$ cat src/rtl/mips_pkg.sv
// Shared MIPS pipeline definitions: opcodes, ALU operation codes and the
// ID/EX control/data bundle used by Decode and Execute.
package mips_pkg;

   localparam logic [5:0] OP_RTYPE = 6'h00;
   localparam logic [5:0] OP_BEQ   = 6'h04;
   localparam logic [5:0] OP_ADDI  = 6'h08;
   localparam logic [5:0] OP_SLTI  = 6'h0A;
   localparam logic [5:0] OP_ANDI  = 6'h0C;
   localparam logic [5:0] OP_ORI   = 6'h0D;
   localparam logic [5:0] OP_LW    = 6'h23;
   localparam logic [5:0] OP_SW    = 6'h2B;

   typedef enum logic [2:0] {
      ALU_ADD   = 3'b000,
      ALU_SUB   = 3'b001,
      ALU_RTYPE = 3'b010,
      ALU_AND   = 3'b011,
      ALU_OR    = 3'b100,
      ALU_SLT   = 3'b101
   } aluop_e;

   typedef struct packed {
      aluop_e alu_op;
      logic   alu_src;
      logic   reg_write;
      logic   mem_read;
      logic   mem_write;
      logic   mem_to_reg;
      logic   branch;
      logic   valid;
      logic   illegal;
   } ctrl_t;

   localparam ctrl_t CTRL_BUBBLE = '{
      alu_op:     ALU_ADD,
      alu_src:    1'b0,
      reg_write:  1'b0,
      mem_read:   1'b0,
      mem_write:  1'b0,
      mem_to_reg: 1'b0,
      branch:     1'b0,
      valid:      1'b0,
      illegal:    1'b0
   };

   typedef struct packed {
      ctrl_t       ctrl;
      logic [4:0]  dest_reg;
      logic [31:0] input_a;
      logic [31:0] input_b;
      logic [31:0] immediate;
      logic [31:0] next_pc;
      logic [4:0]  shamt;
      logic [5:0]  funct;
   } idex_t;

   localparam idex_t IDEX_BUBBLE = '{
      ctrl:      CTRL_BUBBLE,
      dest_reg:  5'd0,
      input_a:   32'd0,
      input_b:   32'd0,
      immediate: 32'd0,
      next_pc:   32'd0,
      shamt:     5'd0,
      funct:     6'd0
   };

   // Logical immediates (andi/ori) are zero-extended, everything else sign-extended.
   function automatic logic [31:0] extend_imm(input logic [15:0] imm, input logic zero_ext);
      if (zero_ext) begin
         extend_imm = {16'h0000, imm};
      end else begin
         extend_imm = {{16{imm[15]}}, imm};
      end
   endfunction

endpackage

$ cat src/rtl/register_file.sv
// 32 x 32 register file: two combinational read ports with write-through
// bypass, one synchronous write port, $0 hardwired to zero.
module register_file
   import mips_pkg::*;
#(
   parameter bit CLEAR_ON_RESET = 1'b1
) (
   input  logic        clk,
   input  logic        reset,
   input  logic [4:0]  rd_addr_a_i,
   input  logic [4:0]  rd_addr_b_i,
   input  logic        wr_en_i,
   input  logic [4:0]  wr_addr_i,
   input  logic [31:0] wr_data_i,
   output logic [31:0] rd_data_a_o,
   output logic [31:0] rd_data_b_o
);

   logic [31:0] regs_q [0:31];
   logic        wr_valid_s;
   logic        bypass_a_s;
   logic        bypass_b_s;

   assign wr_valid_s = wr_en_i && (wr_addr_i != 5'd0);
   assign bypass_a_s = wr_valid_s && (wr_addr_i == rd_addr_a_i);
   assign bypass_b_s = wr_valid_s && (wr_addr_i == rd_addr_b_i);

   generate
      if (CLEAR_ON_RESET) begin : g_clear
         // Storage cleared by reset; reset also swallows a coincident writeback.
         always_ff @(posedge clk or posedge reset) begin
            if (reset) begin
               for (int i = 0; i < 32; i++) begin
                  regs_q[i] <= 32'd0;
               end
            end else if (wr_valid_s) begin
               regs_q[wr_addr_i] <= wr_data_i;
            end
         end
      end else begin : g_keep
         // Contents survive reset; only writebacks during reset are dropped.
         always_ff @(posedge clk) begin
            if (wr_valid_s && !reset) begin
               regs_q[wr_addr_i] <= wr_data_i;
            end
         end
      end
   endgenerate

   // Read port A with $0 forcing and same-cycle bypass.
   always_comb begin
      rd_data_a_o = 32'd0;
      if (rd_addr_a_i == 5'd0) begin
         rd_data_a_o = 32'd0;
      end else if (bypass_a_s) begin
         rd_data_a_o = wr_data_i;
      end else begin
         rd_data_a_o = regs_q[rd_addr_a_i];
      end
   end

   // Read port B with $0 forcing and same-cycle bypass.
   always_comb begin
      rd_data_b_o = 32'd0;
      if (rd_addr_b_i == 5'd0) begin
         rd_data_b_o = 32'd0;
      end else if (bypass_b_s) begin
         rd_data_b_o = wr_data_i;
      end else begin
         rd_data_b_o = regs_q[rd_addr_b_i];
      end
   end

endmodule

$ cat src/rtl/decode_stage.sv
// MIPS instruction decode stage: control decode, immediate extension, register
// read and the ID/EX pipeline register with stall/flush handling.
module decode_stage
   import mips_pkg::*;
#(
   parameter bit CLEAR_RF_ON_RESET = 1'b1
) (
   input  logic        clk,
   input  logic        reset,
   input  logic [31:0] instruction,
   input  logic [31:0] pcPlus4,
   input  logic        stall,
   input  logic        flush,
   input  logic        wbRegWrite,
   input  logic [4:0]  wbWriteReg,
   input  logic [31:0] wbWriteData,
   output logic [31:0] inputA,
   output logic [31:0] inputB,
   output logic [31:0] immediate,
   output logic [31:0] nextPC,
   output logic [4:0]  shamt,
   output logic [5:0]  funct,
   output logic [2:0]  ALUop,
   output logic        ALUSrc,
   output logic [4:0]  destReg,
   output logic        regWrite,
   output logic        memRead,
   output logic        memWrite,
   output logic        memToReg,
   output logic        branch,
   output logic        valid,
   output logic        illegal
);

   logic [5:0]  opcode_s;
   logic [4:0]  rs_s;
   logic [4:0]  rt_s;
   logic [4:0]  rd_s;
   logic [31:0] rs_data_s;
   logic [31:0] rt_data_s;
   idex_t       decoded_s;
   idex_t       idex_d;
   idex_t       idex_q;

   assign opcode_s = instruction[31:26];
   assign rs_s     = instruction[25:21];
   assign rt_s     = instruction[20:16];
   assign rd_s     = instruction[15:11];

   register_file #(
      .CLEAR_ON_RESET (CLEAR_RF_ON_RESET)
   ) u_register_file (
      .clk         (clk),
      .reset       (reset),
      .rd_addr_a_i (rs_s),
      .rd_addr_b_i (rt_s),
      .wr_en_i     (wbRegWrite),
      .wr_addr_i   (wbWriteReg),
      .wr_data_i   (wbWriteData),
      .rd_data_a_o (rs_data_s),
      .rd_data_b_o (rt_data_s)
   );

   // Opcode decode; unknown opcodes collapse to a bubble flagged illegal.
   always_comb begin
      decoded_s            = IDEX_BUBBLE;
      decoded_s.ctrl.valid = 1'b1;
      decoded_s.input_a    = rs_data_s;
      decoded_s.input_b    = rt_data_s;
      decoded_s.next_pc    = pcPlus4;
      decoded_s.shamt      = instruction[10:6];
      decoded_s.funct      = instruction[5:0];
      decoded_s.immediate  = extend_imm(instruction[15:0], 1'b0);
      case (opcode_s)
         OP_RTYPE: begin
            decoded_s.ctrl.alu_op    = ALU_RTYPE;
            decoded_s.ctrl.reg_write = 1'b1;
            decoded_s.dest_reg       = rd_s;
         end
         OP_LW: begin
            decoded_s.ctrl.alu_src    = 1'b1;
            decoded_s.ctrl.mem_read   = 1'b1;
            decoded_s.ctrl.mem_to_reg = 1'b1;
            decoded_s.ctrl.reg_write  = 1'b1;
            decoded_s.dest_reg        = rt_s;
         end
         OP_SW: begin
            decoded_s.ctrl.alu_src   = 1'b1;
            decoded_s.ctrl.mem_write = 1'b1;
         end
         OP_BEQ: begin
            decoded_s.ctrl.alu_op = ALU_SUB;
            decoded_s.ctrl.branch = 1'b1;
         end
         OP_ADDI: begin
            decoded_s.ctrl.alu_src   = 1'b1;
            decoded_s.ctrl.reg_write = 1'b1;
            decoded_s.dest_reg       = rt_s;
         end
         OP_ANDI: begin
            decoded_s.ctrl.alu_op    = ALU_AND;
            decoded_s.ctrl.alu_src   = 1'b1;
            decoded_s.ctrl.reg_write = 1'b1;
            decoded_s.dest_reg       = rt_s;
            decoded_s.immediate      = extend_imm(instruction[15:0], 1'b1);
         end
         OP_ORI: begin
            decoded_s.ctrl.alu_op    = ALU_OR;
            decoded_s.ctrl.alu_src   = 1'b1;
            decoded_s.ctrl.reg_write = 1'b1;
            decoded_s.dest_reg       = rt_s;
            decoded_s.immediate      = extend_imm(instruction[15:0], 1'b1);
         end
         OP_SLTI: begin
            decoded_s.ctrl.alu_op    = ALU_SLT;
            decoded_s.ctrl.alu_src   = 1'b1;
            decoded_s.ctrl.reg_write = 1'b1;
            decoded_s.dest_reg       = rt_s;
         end
         default: begin
            decoded_s              = IDEX_BUBBLE;
            decoded_s.ctrl.illegal = 1'b1;
         end
      endcase
   end

   // ID/EX next state: flush beats stall, stall holds, otherwise advance.
   always_comb begin
      idex_d = decoded_s;
      if (flush) begin
         idex_d = IDEX_BUBBLE;
      end else if (stall) begin
         idex_d = idex_q;
      end else begin
         idex_d = decoded_s;
      end
   end

   // ID/EX pipeline register; reset forces a bubble immediately.
   always_ff @(posedge clk or posedge reset) begin
      if (reset) begin
         idex_q <= IDEX_BUBBLE;
      end else begin
         idex_q <= idex_d;
      end
   end

   assign inputA    = idex_q.input_a;
   assign inputB    = idex_q.input_b;
   assign immediate = idex_q.immediate;
   assign nextPC    = idex_q.next_pc;
   assign shamt     = idex_q.shamt;
   assign funct     = idex_q.funct;
   assign ALUop     = idex_q.ctrl.alu_op;
   assign ALUSrc    = idex_q.ctrl.alu_src;
   assign destReg   = idex_q.dest_reg;
   assign regWrite  = idex_q.ctrl.reg_write;
   assign memRead   = idex_q.ctrl.mem_read;
   assign memWrite  = idex_q.ctrl.mem_write;
   assign memToReg  = idex_q.ctrl.mem_to_reg;
   assign branch    = idex_q.ctrl.branch;
   assign valid     = idex_q.ctrl.valid;
   assign illegal   = idex_q.ctrl.illegal;

endmodule

$ cat config.mk
export PLATFORM = asap7
export DESIGN_NAME = decode_stage
export DESIGN_NICKNAME = d
export VERILOG_FILES = /design/src/rtl/mips_pkg.sv /design/src/rtl/register_file.sv /design/src/rtl/decode_stage.sv
export SDC_FILE = /design/constraint.sdc
export NUM_CORES = 2
export LEC_CHECK = 0
export BUFFER_PORTS_ARGS = -buffer_cell BUFx4_ASAP7_75t_R
export CELL_PAD_IN_SITES_DETAIL_PLACEMENT = 0
export CELL_PAD_IN_SITES_GLOBAL_PLACEMENT = 1
export CORE_MARGIN = 1
export CORE_UTILIZATION = 51
export CORNER = BC
export CTS_CLUSTER_DIAMETER = 10
export DETAILED_ROUTE_END_ITERATION = 8
export PLACE_DENSITY = 0.83
export SETUP_SLACK_MARGIN = 30.0
export SLEW_MARGIN = 5
export SYNTH_ARGS = -nofsm -noshare
export SYNTH_HDL_FRONTEND = slang
export SYNTH_SLANG_ARGS = --single-unit
$ cat constraint.sdc
# times in ps, capacitances in fF
create_clock -name clk -period 2470 [get_ports clk]
set_input_delay 123.5 -clock clk [delete_from_list [all_inputs] [get_ports clk]]
set_output_delay 123.5 -clock clk [all_outputs]
set_load 1 [all_outputs]
==> impl_results.md <==
* Final HPWL DP at 18800 um
* Area added between synthesis and finish at 7.62%
* Final number of hold-violating endpoints at 0
* Router iterations before antenna repair at 8
* Crit path largest cell delay at 75 ps
* Sw frac at 30.1%
* Worst VDD drop at 0.964 mV
* Largest family of logic cells by synthesized area: compound AO/OA/AOI/OAI gates
* First-pass GRT wire length at 47000 um
* Remaining Overflow, GRT at 0
* Routed wl M4 at 6610 um
* WP data arrival at 610 ps
* Violations in the final reports: slew limit
* Maxcap violations at 0
* Compound-Gate Fraction of Synth Area at 30.2%
* Slowest library cell on the worst path: OA211x2
* Critical Path RT at 2539 ps
* Worst-path cell chain: BUFx4 -> INVx4 -> BUFx6f -> BUFx16f -> OA211x2 -> OR3x1 -> AND3x1 -> OR3x1 -> AND3x1 -> AO221x1
* WHS Path Cells at 2
* Filler Cell Count at 10477
* CTS Sinks at 1120
* Synth Instances at 7757
* Synth warn at 1
* Commonest non-fill, non-tap cell in the layout: NAND2x1
* Root Driver: BUFx16f
* CTS tree: built
* H-tree lvl count at 3
* Final worst-path cycle share at 21.9%
* Outcome: finished, violations left
* Largest cells by area after synthesis: DFFASRHQNx1 (42%), NAND2x1 (11%), OA21x2 (11%)
* Adder-Cell Fraction of Synth Area at 0%
* Worst Hold Class: register to register
* Antenna cells at 0
* Setup Viol. Count Final at 0
* CP Capture Type: register
* Worst r2r src: u_register_file.regs_q[151]$_DFFE_PP0P_
* Placed Cells at 8823
* Cell depth of the worst flop-to-flop path at 7
* GRT Total Usage at 18.1%
* Vias/cell at 9.35
* Hold-critical path endpoint: nextPC[13]$_DFFE_PP0P_
* Leak at 577 nW
* P_sw at 0.687 mW
* Area leader, netlist: DFFASRHQNx1
* Largest net degree at the start of global routing at 116
* Row Count at 165
* Number of instances resized during post-cts repair at 0
* Worst path bufs/invs at 4
* Critical Path Source Type: input pin
* Max frequency at 1850 MHz
* Total I/O pin count at 261
* Post-synthesis simple-gate area fraction at 18.8%
* Main synth FF type: DFFASRHQNx1
* Die height at 46.7 um
* CP delay by family, top: buffers and inverters
* Ys async rst share at 100%
* Final non-filler cell total at 8946
* Sum Neg Setup Slack at 0 ps
* Unique masters post-synth at 36
* R2R Setup Slk at 2248 ps
* Most frequent cells in the layout: NAND2x1 (1282), DFFASRHQNx1 (1120), TIEHIx1 (1120)
* Hold_ws at 46.5 ps
* CTS Hold Bufs at 0
* Worst clock skew at 12.3 ps
* Overall power at 2.28 mW
* M3 wire len at 16400 um
* Worst reg2reg path endpoint: inputA[23]$_DFFE_PP0P_
* Skew-Pair Late Insertion Delay at 85 ps
* Pwr dens at 2080 nW/um2
* Mean Syn Cell Area at 0.131 um2
* Max clock buf depth at 3
* GPL Wtd Cong at 0.597
* Final worst path period need at 541 ps
* Post-synthesis xor/xnor area fraction at 0.157%
* Max layer used: M7
* Hold Startpoint: nextPC[13]$_DFFE_PP0P_
* Synth top area share at 41.7%
* Cell Int Power at 1.59 mW
* CORE AREA at 1990 um2
* Least-Margin Pin Slew at 327 ps
* DRT antenna net count at 0
* Combinational Power Share at 30.7%
* Clock slew at reported path FFs at 13 ps
* Register area share after synthesis at 41.7%
* Setup bufs post-CTS at 0
* Die footprint at 2180 um2
* RSZ-0062 raised after global routing: no
* DRT Wirelength at 34100 um
* Setup Crit Path Kind: input pin to register
* Chip Width at 46.7 um
* Routed len/inst at 3.81 um
* Number of synthesized register bits at 1120
* Post-Syn Area at 1020 um2
* Vias in the first global route at 68592
* Port bufs at 260
* Initial core utilization at 51.2%
* Clk pwr share at 30.4%
* Initial DRC Count at 2754
* Critical path peak fanout at 60
* M2 wire length at 10300 um
* Slew HR at -2.05%
* CTS Buf Count at 66
* Register share of total power at 38.9%
* Final net count at 8589
* Remaining DRCs at 0
* Slew Limit Fails at 18
* Layout cell share with drive strength beyond 1 at 31.1%
* Via count at 83603
-- per-layer routing --
metal	vias to the layer above	global-route usage, %
M5	19	2.72
M2	46915	41.7
M1	26955	-
M3	9049	37.0
M7	-	0.0534
M4	661	7.53
M6	4	0
-- layout make-up --
type                            count  area, um2  share of cell area [%]
Multi-Input combinational cell   5095        502                    45.8
Sequential cell                  1120        425                    38.7
Tie cell                         1120       49.0                    4.47
Timing Repair Buffer              376       40.0                    3.65
Clock buffer                       98       35.1                    3.20
Inverter                          704       31.0                    2.83
Tap cell                          413       12.0                    1.10
Clock inverter                     20       2.41                   0.219
-- power groups by stage --
stage | Clock, mW | Sequential, mW | Combinational, mW
after floorplan | 0 | 0.959 | 0.620
after global placement | 0 | 0.898 | 0.678
after detailed placement | 0 | 0.898 | 0.684
after CTS | 0.693 | 0.886 | 0.686
after global routing | 0.712 | 0.893 | 0.722
final | 0.695 | 0.887 | 0.700
-- cells by family after synthesis --
group / count (synthesis)
buffers and inverters: 1541
AND/OR/NAND/NOR: 2175
other: 1
AO/OA/AOI/OAI: 2910
flip-flops: 1120
XOR/XNOR: 10
-- sequential cells by signal, summed over array words and instances, names as in the netlist --
signal and cells:
u_register_file.regs_q 992, inputA 32, inputB 32, nextPC 32
immediate 17, destReg 5, ALUop 3, ALUSrc 1
branch 1, illegal 1, memToReg 1, memWrite 1
regWrite 1, valid 1
-- metrics by stage --
step / worst slack, ps / util (%) / instance area (um2)
after floorplan: 177 / - / 1070
after global placement: 1884 / 53.1 / 1060
after detailed placement: 1917 / 53.1 / 1060
after CTS: 2003 / 55.0 / 1090
after global routing: 1954 / 55.1 / 1100
final: 1929 / 55.1 / 1100
-- worst register-to-register path, stage delays in order (launching register included) --
cell and delay [ps]:
DFFASRHQNx1 52, NAND2x1 8, OA211x2 32, OR3x1 21, OA211x2 26, OR3x1 23
OA211x2 27, AO221x1 23
-- worst max path at each step --
stage / from / endpoint / slack (ps) / cells after the start
6_report: instruction[23] / inputA[3]$_DFFE_PP0P_ / 1929 / 10
5_1_grt: instruction[23] / inputA[3]$_DFFE_PP0P_ / 1954 / 10
4_1_cts: instruction[21] / inputA[27]$_DFFE_PP0P_ / 2003 / 10
3_5_place_dp: instruction[21] / inputA[8]$_DFFE_PP0P_ / 1917 / 9
3_3_place_gp: instruction[23] / inputA[3]$_DFFE_PP0P_ / 1884 / 9
2_1_floorplan: reset / ALUSrc$_DFFE_PP0P_ / 177 / 1
-- cells in the mapped netlist, drive strengths merged (3+ instances only) --
master and count:
AND3 150, AOI22 25, NAND2 1302, OA21 1060, AND2 140, AND5 12
NOR2 54, OAI21 58, INV 704, AO222 4, XOR2 8, OR3 403
OR2 76, AO221 76, BUF 837, OR5 3, AOI211 17, AO21 710
AO33 11, OA211 817, DFFASRHQN 1120, AO32 105, OR4 31, AOI21 24
Power figures use the tool's default switching activity.
